## src/rtl/adder_fp32.sv

```systemverilog
// Single-cycle IEEE-754 binary32 adder/subtractor with round-to-nearest-even and flush-to-zero.
// Define ADDER_SPECIALS_EN to add NaN/Inf handling; otherwise exponent 0xFF is treated as finite.
module adder_fp32 (
    input  logic        CLK,
    input  logic        RST,
    input  logic [31:0] OP_A,
    input  logic [31:0] OP_B,
    input  logic        OP,
    input  logic        IN_VALID,
    output logic [31:0] IEEE_FORMAT,
    output logic        OUT_VALID
);

    // Handshake: IN_VALID=1 at a rising CLK captures OP_A/OP_B/OP; the result is on
    // IEEE_FORMAT with OUT_VALID=1 right after that edge. There is no ready/back-pressure,
    // and when IN_VALID=0 OUT_VALID drops while IEEE_FORMAT keeps its last value.

    function automatic logic [4:0] lzc27(input logic [26:0] v);
        logic [4:0] n;
        logic       found;
        n     = 5'd0;
        found = 1'b0;
        for (int i = 26; i >= 0; i--) begin
            if (!found) begin
                if (v[i]) found = 1'b1;
                else      n = n + 5'd1;
            end
        end
        return n;
    endfunction

    logic        w_sa, w_sb;
    logic [7:0]  w_ea, w_eb;
    logic [22:0] w_fa, w_fb;
    logic        w_a_zero, w_b_zero;

    assign w_sa     = OP_A[31];
    assign w_ea     = OP_A[30:23];
    assign w_fa     = OP_A[22:0];
    assign w_sb     = OP_B[31] ^ OP;
    assign w_eb     = OP_B[30:23];
    assign w_fb     = OP_B[22:0];
    assign w_a_zero = (w_ea == 8'd0);
    assign w_b_zero = (w_eb == 8'd0);

    // Order by magnitude so L is always the larger operand.
    logic        w_swap;
    logic        w_sl;
    logic [7:0]  w_el, w_es;
    logic [23:0] w_ml, w_ms;

    assign w_swap = {w_eb, w_fb} > {w_ea, w_fa};
    assign w_sl   = w_swap ? w_sb : w_sa;
    assign w_el   = w_swap ? w_eb : w_ea;
    assign w_es   = w_swap ? w_ea : w_eb;
    assign w_ml   = {1'b1, (w_swap ? w_fb : w_fa)};
    assign w_ms   = {1'b1, (w_swap ? w_fa : w_fb)};

    // Alignment: 24-bit mantissa followed by guard, round and sticky.
    logic [7:0]  w_de;
    logic [51:0] w_wide;
    logic [26:0] w_s_al;
    logic [26:0] w_l_al;

    assign w_de   = w_el - w_es;
    assign w_wide = {w_ms, 28'd0} >> w_de;
    assign w_s_al = (w_de >= 8'd26) ? 27'd1 : {w_wide[51:26], |w_wide[25:0]};
    assign w_l_al = {w_ml, 3'b000};

    logic        w_eff_sub;
    logic [27:0] w_sum;
    logic [26:0] w_dif;
    logic [4:0]  w_lz;

    assign w_eff_sub = w_sa ^ w_sb;
    assign w_sum     = {1'b0, w_l_al} + {1'b0, w_s_al};
    assign w_dif     = w_l_al - w_s_al;
    assign w_lz      = lzc27(w_dif);

    logic [26:0]        w_norm;
    logic signed [9:0]  w_exp;

    always_comb begin
        w_norm = w_sum[26:0];
        w_exp  = $signed({2'b00, w_el});
        if (w_eff_sub) begin
            w_norm = w_dif << w_lz;
            w_exp  = $signed({2'b00, w_el}) - $signed({5'd0, w_lz});
        end else if (w_sum[27]) begin
            w_norm = {w_sum[27:2], w_sum[1] | w_sum[0]};
            w_exp  = $signed({2'b00, w_el}) + 10'sd1;
        end
    end

    // Round to nearest, ties to even; a carry out of the mantissa bumps the exponent.
    logic               w_rnd_up;
    logic [24:0]        w_mant_r;
    logic signed [9:0]  w_exp_r;
    logic [22:0]        w_frac_r;

    assign w_rnd_up = w_norm[2] & (w_norm[1] | w_norm[0] | w_norm[3]);
    assign w_mant_r = {1'b0, w_norm[26:3]} + {24'd0, w_rnd_up};
    assign w_exp_r  = w_mant_r[24] ? (w_exp + 10'sd1) : w_exp;
    assign w_frac_r = w_mant_r[24] ? w_mant_r[23:1] : w_mant_r[22:0];

`ifdef ADDER_SPECIALS_EN
    logic w_a_max, w_b_max;
    logic w_a_nan, w_b_nan, w_a_inf, w_b_inf;

    assign w_a_max = (w_ea == 8'hFF);
    assign w_b_max = (w_eb == 8'hFF);
    assign w_a_nan = w_a_max && (w_fa != 23'd0);
    assign w_b_nan = w_b_max && (w_fb != 23'd0);
    assign w_a_inf = w_a_max && (w_fa == 23'd0);
    assign w_b_inf = w_b_max && (w_fb == 23'd0);
`endif

    logic [31:0] w_result;

    always_comb begin
        w_result = {w_sl, w_exp_r[7:0], w_frac_r};
        if (w_eff_sub && (w_dif == 27'd0)) begin
            w_result = 32'h0000_0000;
        end else if (w_exp_r < 10'sd1) begin
            w_result = 32'h0000_0000;
        end else if (w_exp_r > 10'sd254) begin
            w_result = {w_sl, 8'hFF, 23'd0};
        end

        // Zero (and denormal) operands pass the other operand through unchanged.
        if (w_a_zero && w_b_zero) begin
            w_result = {w_sa & w_sb, 31'd0};
        end else if (w_a_zero) begin
            w_result = {w_sb, OP_B[30:0]};
        end else if (w_b_zero) begin
            w_result = {w_sa, OP_A[30:0]};
        end

`ifdef ADDER_SPECIALS_EN
        if (w_a_nan || w_b_nan || (w_a_inf && w_b_inf && (w_sa != w_sb))) begin
            w_result = 32'h7FC0_0000;
        end else if (w_a_inf) begin
            w_result = {w_sa, 8'hFF, 23'd0};
        end else if (w_b_inf) begin
            w_result = {w_sb, 8'hFF, 23'd0};
        end
`endif
    end

    logic [31:0] r_result;
    logic        r_valid;

    always_ff @(posedge CLK or negedge RST) begin
        if (!RST) begin
            r_result <= 32'h0000_0000;
            r_valid  <= 1'b0;
        end else begin
            r_valid <= IN_VALID;
            if (IN_VALID) begin
                r_result <= w_result;
            end
        end
    end

    assign IEEE_FORMAT = r_result;
    assign OUT_VALID   = r_valid;

endmodule

```

## config.mk

```make
export PLATFORM = ihp-sg13g2
export DESIGN_NAME = adder_fp32
export DESIGN_NICKNAME = d
export VERILOG_FILES = /design/src/rtl/adder_fp32.sv
export SDC_FILE = /design/constraint.sdc
export NUM_CORES = 1
export LEC_CHECK = 0
export ABC_AREA = 1
export BUFFER_PORTS_ARGS = -buffer_cell sg13g2_buf_2
export CAP_MARGIN = 30
export CORE_MARGIN = 18
export CORE_UTILIZATION = 61
export DETAILED_ROUTE_END_ITERATION = 16
export GPL_TIMING_DRIVEN = 0
export PLACE_DENSITY = 0.81
export SLEW_MARGIN = 40
export SYNTH_ARGS = -nofsm -noshare
export SYNTH_HDL_FRONTEND = slang
export SYNTH_SLANG_ARGS = --single-unit
```

## constraint.sdc

```tcl
create_clock -name CLK -period 13.2 [get_ports CLK]
set_input_delay 1.98 -clock CLK [delete_from_list [all_inputs] [get_ports CLK]]
set_output_delay 1.98 -clock CLK [all_outputs]
set_load 0.05 [all_outputs]
```

==> impl_metrics.yaml, run 1 <==
status:
  run_status: "complete, but fails checks"
  failed_checks: "setup timing"
timing:
  finalHoldViolCount: 0
  slew_headroom_pct: 85.5
  setup_viol: 32
  final_min_period_over_clock_period_pct: 107
  least_margin_pin_slew_ns: 0.364
  clock_skew_ns: 0
  postLayoutSetupSlackWorst_ns: -0.973
  rsz0062_at_grt: "true"
  report.final.slew_viol_count: 0
  period_needed_ns: 14.17
  fmax_ghz: 0.0706
  drv_fanout: 0
worst_hold_path:
  min-delay-path-class: "reg -> reg"
logic_synthesis:
  synth_nets: 2077
  seq_total_area_yosys_pct: 8.55
  synth.top_cells.by_count: "469 x sg13g2_nand2_1, 221 x sg13g2_nand3_1, 193 x sg13g2_inv_1"
  ys_types: 34
  total_of_warnings_raised_by_yosys: 1
  syn_avg_cell_area_um2: 9.41
  synth-seq-cells: 33
  synth_top_area_share_pct: 18.0
  yosysMostFrequentCell: "sg13g2_nand2_1"
  synthFlopType: "sg13g2_dfrbpq_1"
  synth.cell_area_um2: 18900
  ys_top_cells_by_area: "sg13g2_nand2_1 18%, sg13g2_nand3_1 11%, sg13g2_dfrbpq_1 8.5%"
  post-synth-top-area-cell: "sg13g2_nand2_1"
  post_synth_inst_count: 2009
placement:
  dpl_cell_area_um2: 20400
  detailedPlace.worstSlack_ns: -1.96
  gp_congestion: 0.588
  detailedPlacementHpwl_um: 47400
  io_buffers: 90
grt:
  grt_start_max_net_pins: 9
  gr_ovfl_total: 0
  grt.total_usage_pct: 16.6
  grt_antenna_before_repair: 0
  first_global_vias: 13600
  grt_first_pass_wirelength_um: 87100
cts:
  clock_path_buffers: 2
  root_buffer: "sg13g2_buf_8"
  clkSinkCount: 33
  insertion_delay_ns: 0.17
  cts_hold_repair.buffers: 0
  tritoncts_clock_tree: "built"
  tritoncts.num_buffers: 9
  htree_levels: 3
  clk_transition_reported_paths_ns: 0.03
drt:
  highest_layer: "Metal5"
  finalWirelength_um: 66600
  metal3RoutedLength_um: 26000
  metal4RoutedLength_um: 13400
  wl_per_cell_um: 27.5
  detail_route.iter0.violations: 1953
  post_drt_via_cell_ratio: 6.84
  routed-via-count: 16600
  ant_nets: 0
  detail_route.first_pass.iterations: 7
  routedLengthmetal2_um: 26500
  drc: 0
finish:
  finalNetCount: 2487
  num_antenna_cells: 0
  post_route_cells_drive_above_1_share_pct: 21.3
  design_area_um2: 23300
  area_delta_synth_final_pct: 23.1
  fillCellCount: 1526
floorplanning:
  floorplan.initialDensity_pct: 61.9
  die_h_um: 212
  die_width_um: 212
  placeableCoreArea_um2: 30500
  io-pin-count: 101
  well_tap_count: 0
  std_cell_rows: 46
  die_area_um2: 45000
job:
  max-cap-violations: 0
setup_path:
  required_ns: 13.23
  critical_path.startpoint_type: "input pin"
  nature_of_the_critical_path_endpoint: "flop"
  timing_worst_setup_path_type: "in -> reg"
  critical_path.slowest_cell: "sg13g2_o21ai_1"
  delay_of_the_slowest_critical_path_stage_ns: 0.25
  r2r_setup_slack_ns: 12.68
  worst-path-max-fanout: 8
  endpoint_arrival_time_on_the_critical_path_ns: 14.20
  timing.critical_path.mode_cell: "sg13g2_nand2_2"
power_and_ir_drop:
  p_leak_nw: 611
  pwr_density_cell_nw_per_um2: 54.3
  ir_worst_vdd_mv: 1.89
  p_total_w: 0.00126
-- final timing paths --
kind / startpoint / endpoint / cells past startpoint
max in group asynchronous: RST / IEEE_FORMAT[19] / 5
min reg2reg: IEEE_FORMAT[5] / IEEE_FORMAT[5] / 2
max: OP_B[29] / IEEE_FORMAT[30] / 138
max reg2reg: IEEE_FORMAT[30] / IEEE_FORMAT[30] / 2
min: IEEE_FORMAT[5] / IEEE_FORMAT[5] / 2
min in group asynchronous: RST / OUT_VALID / 1
-- per-stage QoR --
step	instances	hold WS [ns]	util (%)	setup TNS [ns]
2_1_floorplan	2009	0.416	-	0
3_3_place_gp	2099	0.281	64.6	-13.03
3_5_place_dp	2188	0.285	66.7	-56.10
4_1_cts	2277	0.292	69.5	-9.70
5_1_grt	2424	0.304	76.2	-48.37
6_report	2424	0.297	76.2	-28.60
-- final cells by class --
class                   count  area [µm²]  share of cell area [%]
clock inverters             7        38.1                   0.164
clock buffers               9         212                   0.912
multi-input cells        1619       15000                    64.4
inverters                 232        1450                    6.24
plain buffers             120        1320                    5.67
repair buffers            404        3640                    15.6
flip-flops and latches     33        1620                    6.95
-- metal layers --
layer | up-vias | global-route usage, %
Metal2 | 7331 | 39.0
Metal1 | 7318 | -
Metal5 | - | 0.186
Metal3 | 1814 | 25.0
Metal4 | 119 | 4.02
-- power breakdown --
part / switching, W / internal, W
Combinational: 0.000644 / 0.000335
Sequential: 0.0000157 / 0.000183
Clock: 0.0000347 / 0.0000517
-- cell usage in the layout (no fill, tap or decap), drive strengths merged --
cell,instances
nand4,34
nor2,208
and2,9
dfrbpq,33
xnor2,48
nand3,221
a22oi,28
a221oi,8
inv,239
xor2,21
o21ai,161
a21oi,139
a21o,15
nand2b,65
and3,3
nor4,2
nor2b,28
mux2,1
nor3,40
buf,533
nand3b,4
nand2,584
-- cells by family (layout without fill, tap and decap cells) --
kind of cell              Yosys count  after routing  synth area share, %
AOI/OAI and AO/OA                 351            351                 17.7
xor gates and xnor gates           69             69                 5.30
buffers and inverters             357            772                 14.4
DFF                                33             33                 8.55
muxes                               1              1               0.0959
and+or+nand+nor                  1198           1198                 53.9
-- worst max-delay path, delay by kind of cell --
family / cells / cell delay (ns)
xor gates and xnor gates: 2 / 0.26
AOI/OAI and AO/OA: 9 / 1.03
buffers and inverters: 23 / 2.11
and+or+nand+nor: 104 / 8.82
-- state kept, by name (all words and copies together), names as in the netlist --
signal       flops
OUT_VALID        1
IEEE_FORMAT     32
-- timing repair --
item                       in CTS  in global routing
pin swaps                      21                135
setup buffers                  73                161
resized for setup              27                202
setup endpoints to repair      32                 32
No activity file was read; power rests on OpenSTA's default activity.
==> run 2, diff against run 1 <==
--- a/config.mk
+++ b/config.mk
@@ -5,14 +5,14 @@
 export SDC_FILE = /design/constraint.sdc
 export NUM_CORES = 1
 export LEC_CHECK = 0
-export ABC_AREA = 1
 export BUFFER_PORTS_ARGS = -buffer_cell sg13g2_buf_2
 export CAP_MARGIN = 30
 export CORE_MARGIN = 18
 export CORE_UTILIZATION = 61
 export DETAILED_ROUTE_END_ITERATION = 16
 export GPL_TIMING_DRIVEN = 0
-export PLACE_DENSITY = 0.81
+export MAX_ROUTING_LAYER = Metal4
+export PLACE_DENSITY = 0.79
 export SLEW_MARGIN = 40
 export SYNTH_ARGS = -nofsm -noshare
 export SYNTH_HDL_FRONTEND = slang
==> run 2 against run 1 <==
  * Global-route usage is 9.9 points higher
  * Sequential share of layout area is 1.5 points lower
  * Highest routed layer is now Metal4
  * Final area is 27% higher
  * Power is 15% higher
  * Synthesized cell count is 27% higher
  * Die area is 39% higher
  * Sequential power is 7% lower
  * Hold slack better by 0.0040 ns
  * The run now ends clean
  * Via count is 27% higher
  * Largest power group unchanged
==> impl_metrics.yaml, run 2 <==
drt:
  detail_route.iter0.violations: 2498
  routed-via-count: 21000
  drc: 0
  routedLengthmetal2_um: 36300
  ant_nets: 0
  post_drt_via_cell_ratio: 7.65
  wl_per_cell_um: 34.1
  finalWirelength_um: 93500
  metal3RoutedLength_um: 43600
  highest_layer: "Metal4"
  detail_route.first_pass.iterations: 6
  metal4RoutedLength_um: 13600
setup_path:
  nature_of_the_critical_path_endpoint: "flop"
  endpoint_arrival_time_on_the_critical_path_ns: 12.43
  delay_of_the_slowest_critical_path_stage_ns: 0.35
  worst-path-max-fanout: 8
  critical_path.startpoint_type: "input pin"
  timing.critical_path.mode_cell: "sg13g2_buf_1"
  critical_path.slowest_cell: "sg13g2_nand4_1"
  required_ns: 13.23
  timing_worst_setup_path_type: "in -> reg"
grt:
  grt_start_max_net_pins: 9
  gr_ovfl_total: 0
  grt_first_pass_wirelength_um: 139000
  first_global_vias: 19000
  grt.total_usage_pct: 26.4
  grt_antenna_before_repair: 0
logic_synthesis:
  synth_nets: 2625
  post_synth_inst_count: 2557
  yosysMostFrequentCell: "sg13g2_nor2_1"
  synthFlopType: "sg13g2_dfrbpq_1"
  post-synth-top-area-cell: "sg13g2_nor2_1"
  synth.top_cells.by_count: "262 x sg13g2_nor2_1, 245 x sg13g2_nand2_1, 201 x sg13g2_o21ai_1"
  synth.cell_area_um2: 28000
  syn_avg_cell_area_um2: 10.9
  total_of_warnings_raised_by_yosys: 1
  ys_types: 40
  ys_top_cells_by_area: "sg13g2_nor2_1 6.8%, sg13g2_a221oi_1 6.8%, sg13g2_o21ai_1 6.5%"
  seq_total_area_yosys_pct: 5.78
  synth-seq-cells: 33
  synth_top_area_share_pct: 6.80
timing:
  timing.setup.tns_ns: 0
  setup_viol: 0
  period_needed_ns: 12.40
  least_margin_pin_slew_ns: 0.605
  fmax_ghz: 0.0806
  final_min_period_over_clock_period_pct: 93.9
  finalHoldViolCount: 0
  rsz0062_at_grt: "false"
  clock_skew_ns: 0
  slew_headroom_pct: 75.9
  report.final.slew_viol_count: 0
  drv_fanout: 0
finish:
  post_route_cells_drive_above_1_share_pct: 11.4
  num_antenna_cells: 0
  largest_register_ffs: 32
  finalNetCount: 2807
  postLayoutCoreUtil_pct: 65.3
  sequential_cell_area_in_the_final_layout_um2: 1620
  leading_cell_type_in_the_layout_fill_and_taps_excluded: "sg13g2_buf_1"
  most-common-layout-cells: "292 x sg13g2_buf_1, 262 x sg13g2_nor2_1, 245 x sg13g2_nand2_1"
  design_area_um2: 29500
  fillCellCount: 2550
  area_of_the_multi_input_gates_um2: 21600
  area_delta_synth_final_pct: 5.61
power_and_ir_drop:
  p_total_w: 0.00145
  pwr_density_cell_nw_per_um2: 49.1
  p_leak_nw: 1120
  ir_worst_vdd_mv: 0.833
floorplanning:
  die_width_um: 250
  well_tap_count: 0
  die_h_um: 250
  die_area_um2: 62500
  placeableCoreArea_um2: 45200
  std_cell_rows: 56
  floorplan.initialDensity_pct: 61.8
  io-pin-count: 101
status:
  run_status: "finished, final reports clean"
placement:
  detailedPlacementHpwl_um: 78400
  io_buffers: 42
  gp_congestion: 0.830
  dpl_cell_area_um2: 29300
cts:
  postCtsSetupBuffers: 0
  clk_transition_reported_paths_ns: 0.03
  clkSinkCount: 33
  tritoncts_clock_tree: "built"
  root_buffer: "sg13g2_buf_8"
  htree_levels: 3
  cts_repair_resize_count: 0
  clock_path_buffers: 2
  insertion_delay_ns: 0.17
  cts_hold_repair.buffers: 0
  tritoncts.num_buffers: 9
worst_hold_path:
  min-delay-path-class: "reg -> reg"
job:
  max-cap-violations: 0
run 2: cell count changes after synthesis, sizes merged, moves of 64 or more:
cell    previous run  this run
a21o              15        79
a221oi             8       130
and2               9        88
buf              125       391
inv              232        81
mux2               1        85
nand2            584       247
nand3            221        95
run 2: metrics by stage:
step	hold WS [ns]	worst slack (ns)	cells
6_report	0.301	0.800	2744
5_1_grt	0.316	0.338	2744
4_1_cts	0.300	1.10	2744
3_5_place_dp	0.291	0.950	2728
3_3_place_gp	0.277	3.31	2599
2_1_floorplan	0.416	4.59	2557
run 2: routing by layer:
metal	track usage, %	vias up
Metal4	2.84	0
Metal3	31.6	2047
Metal5	-	-
Metal1	-	9363
Metal2	43.4	9594
run 2: final timing paths:
kind,startpoint,end,slack (ns),cells past startpoint
max,OP_B[23],IEEE_FORMAT[10],0.80,67
min,IEEE_FORMAT[6],IEEE_FORMAT[6],0.30,2
max reg2reg,IEEE_FORMAT[0],IEEE_FORMAT[0],12.48,4
min reg2reg,IEEE_FORMAT[6],IEEE_FORMAT[6],0.30,2
max in group asynchronous,RST,IEEE_FORMAT[31],10.43,4
min in group asynchronous,RST,IEEE_FORMAT[29],2.14,2
run 2: final cells by class:
type                            count  area share, %
Inverter                           81           1.49
Multi-Input combinational cell   2047           73.3
Clock inverter                      7          0.129
Timing Repair Buffer              171           4.46
Clock buffer                        9          0.719
Buffer                            396           14.4
Sequential cell                    33           5.48
run 2: critical path: cells and delay by family:
| family | cells | cell delay [ns] |
|---|---|---|
| AO/OA/AOI/OAI | 15 | 2.33 |
| XOR/XNOR | 2 | 0.30 |
| buffers and inverters | 33 | 5.02 |
| multiplexers | 1 | 0.21 |
| AND/OR/NAND/NOR | 16 | 2.55 |
run 2: cells by family (layout without fill, tap and decap cells):
logic type / after synthesis / count (layout) / synth area share, %
AO/OA/AOI/OAI: 682 / 682 / 26.3
XOR/XNOR: 106 / 106 / 5.51
buffers and inverters: 477 / 664 / 16.8
flip-flops: 33 / 33 / 5.78
multiplexers: 108 / 108 / 8.65
AND/OR/NAND/NOR: 1151 / 1151 / 37.0
run 2: power by group:
group	switching [W]	total (W)	internal, W
clock network	0.0000312	0.0000835	0.0000516
registers	0.0000132	0.000185	0.000172
logic	0.000733	0.00118	0.000447
==> run 3, diff against run 2 <==
--- a/config.mk
+++ b/config.mk
@@ -7,6 +7,7 @@
 export LEC_CHECK = 0
 export BUFFER_PORTS_ARGS = -buffer_cell sg13g2_buf_2
 export CAP_MARGIN = 30
+export CORE_ASPECT_RATIO = 1.2
 export CORE_MARGIN = 18
 export CORE_UTILIZATION = 61
 export DETAILED_ROUTE_END_ITERATION = 16
==> run 3 against run 2 <==
  * Combinational power about the same
  * Via count up 2.5%
  * Fmax up 0.56%
  * First-iteration DRC count up 16%
  * Critical path type unchanged
  * Largest power group unchanged
  * Highest routed layer unchanged
==> impl_metrics.yaml, run 3 (synthesis results as in run 2) <==
status:
  run_status: "finished, final reports clean"
power_and_ir_drop:
  p_leak_nw: 1100
  p_total_w: 0.00145
  ir_worst_vdd_mv: 2.08
  pwr_density_cell_nw_per_um2: 49.0
cts:
  cts_repair_resize_count: 0
  root_buffer: "sg13g2_buf_8"
  tritoncts_clock_tree: "built"
  insertion_delay_ns: 0.17
  postCtsSetupBuffers: 0
  cts_hold_repair.buffers: 0
  clk_transition_reported_paths_ns: 0.03
  htree_levels: 3
  clock_path_buffers: 2
  tritoncts.num_buffers: 9
  clkSinkCount: 33
placement:
  placed_cells: 2728
  gp_congestion: 0.813
  detailedPlace.worstSlack_ns: 1.08
  detailedPlacementHpwl_um: 79000
  io_buffers: 42
worst_hold_path:
  hold_start: "IEEE_FORMAT[29]"
  min_delay_worst_endpoint: "IEEE_FORMAT[29]"
  timing.hold.worst_path_depth: 2
  min-delay-path-class: "reg -> reg"
timing:
  postLayoutSetupSlackWorst_ns: 0.869
  timing.setup.tns_ns: 0
  setup_viol: 0
  slew_headroom_pct: 79.9
  hold-worst-slack_ns: 0.304
  clock_skew_ns: 0
  period_needed_ns: 12.33
  rsz0062_at_grt: "false"
  finalHoldViolCount: 0
  drv_fanout: 0
  report.final.slew_viol_count: 0
  final_min_period_over_clock_period_pct: 93.4
  fmax_ghz: 0.0811
  least_margin_pin_slew_ns: 0.503
grt:
  grt_start_max_net_pins: 9
  first_global_vias: 19300
  grt.total_usage_pct: 26.8
  grt_antenna_before_repair: 0
  gr_ovfl_total: 0
  grt_first_pass_wirelength_um: 140000
drt:
  drc: 0
  detail_route.first_pass.iterations: 5
  ant_nets: 0
  wl_per_cell_um: 34.5
  detail_route.iter0.violations: 2894
  finalWirelength_um: 94600
  post_drt_via_cell_ratio: 7.85
  routed-via-count: 21500
finish:
  post_route_cells_drive_above_1_share_pct: 11.4
  leading_cell_type_in_the_layout_fill_and_taps_excluded: "sg13g2_buf_1"
  finalNetCount: 2807
  area_delta_synth_final_pct: 5.61
  fin_cells: 2744
  area_of_the_multi_input_gates_um2: 21600
  sequential_cell_area_in_the_final_layout_um2: 1620
  most-common-layout-cells: "292 x sg13g2_buf_1, 262 x sg13g2_nor2_1, 245 x sg13g2_nand2_1"
  num_antenna_cells: 0
  fillCellCount: 2570
  largest_register_ffs: 32
setup_path:
  r2r_setup_slack_ns: 12.49
  required_ns: 13.23
  worst-path-max-fanout: 8
  critical_path.slowest_cell: "sg13g2_nand4_1"
  critical_path.startpoint_type: "input pin"
  timing.reg2reg.worst_path_depth: 4
  r2r_start: "IEEE_FORMAT[0]"
  timing.rr.end: "IEEE_FORMAT[0]"
  timing.critical_path.mode_cell: "sg13g2_buf_1"
  timing_worst_setup_path_type: "in -> reg"
  delay_of_the_slowest_critical_path_stage_ns: 0.38
  nature_of_the_critical_path_endpoint: "flop"
  endpoint_arrival_time_on_the_critical_path_ns: 12.36
floorplanning:
  floorplan.initialDensity_pct: 62.2
  placeableCoreArea_um2: 44900
  die_width_um: 231
  io-pin-count: 101
  std_cell_rows: 61
  die_h_um: 270
  well_tap_count: 0
  die_area_um2: 62600
job:
  max-cap-violations: 0
run 3: worst max-delay path: cells and delay by family:
family                    cells  cell delay (ns)
muxes                         1             0.21
AOI/OAI and AO/OA            16             2.31
buffers and inverters        34             4.90
and+or+nand+nor              15             2.53
xor gates and xnor gates      2             0.41
run 3: final cells by class:
| type | count | area share, % |
|---|---|---|
| buffer | 396 | 14.4 |
| clock buffer | 9 | 0.719 |
| clock inverter | 7 | 0.129 |
| inverter | 81 | 1.49 |
| multi-input combinational | 2047 | 73.3 |
| sequential | 33 | 5.48 |
| timing repair buffer | 171 | 4.46 |
run 3: layer usage:
layer	track usage [%]	wire, µm	part of all wire, %	vias up
Metal1	-	-	-	9346
Metal2	47.8	37700	40	9964
Metal3	27.4	38800	41	2225
Metal4	4.84	18100	19	0
Metal5	-	0	0	-
run 3: worst max path at each step:
stage / startpoint / to / slack (ns) / cells past startpoint
after floorplan: OP_B[23] / IEEE_FORMAT[16] / 4.59 / 59
after detailed placement: OP_B[23] / IEEE_FORMAT[21] / 1.08 / 68
after global placement: OP_B[25] / IEEE_FORMAT[13] / 3.22 / 55
after global routing: OP_B[23] / IEEE_FORMAT[21] / 0.38 / 67
final: OP_B[23] / IEEE_FORMAT[10] / 0.87 / 68
after CTS: OP_B[23] / IEEE_FORMAT[21] / 1.19 / 68
run 3: report_power, final:
group / internal (W) / total, W / switching (W)
clock network: 0.0000517 / 0.0000878 / 0.0000354
logic: 0.000447 / 0.00118 / 0.000728
registers: 0.000172 / 0.000184 / 0.0000125
total: 0.000670 / 0.00145 / 0.000776
run 3: through the flow:
stage	utilization, %	area, µm²
after floorplan	-	28000
after global placement	63.1	28300
after detailed placement	65.1	29300
after CTS	65.7	29500
after global routing	65.7	29500
final	65.7	29500
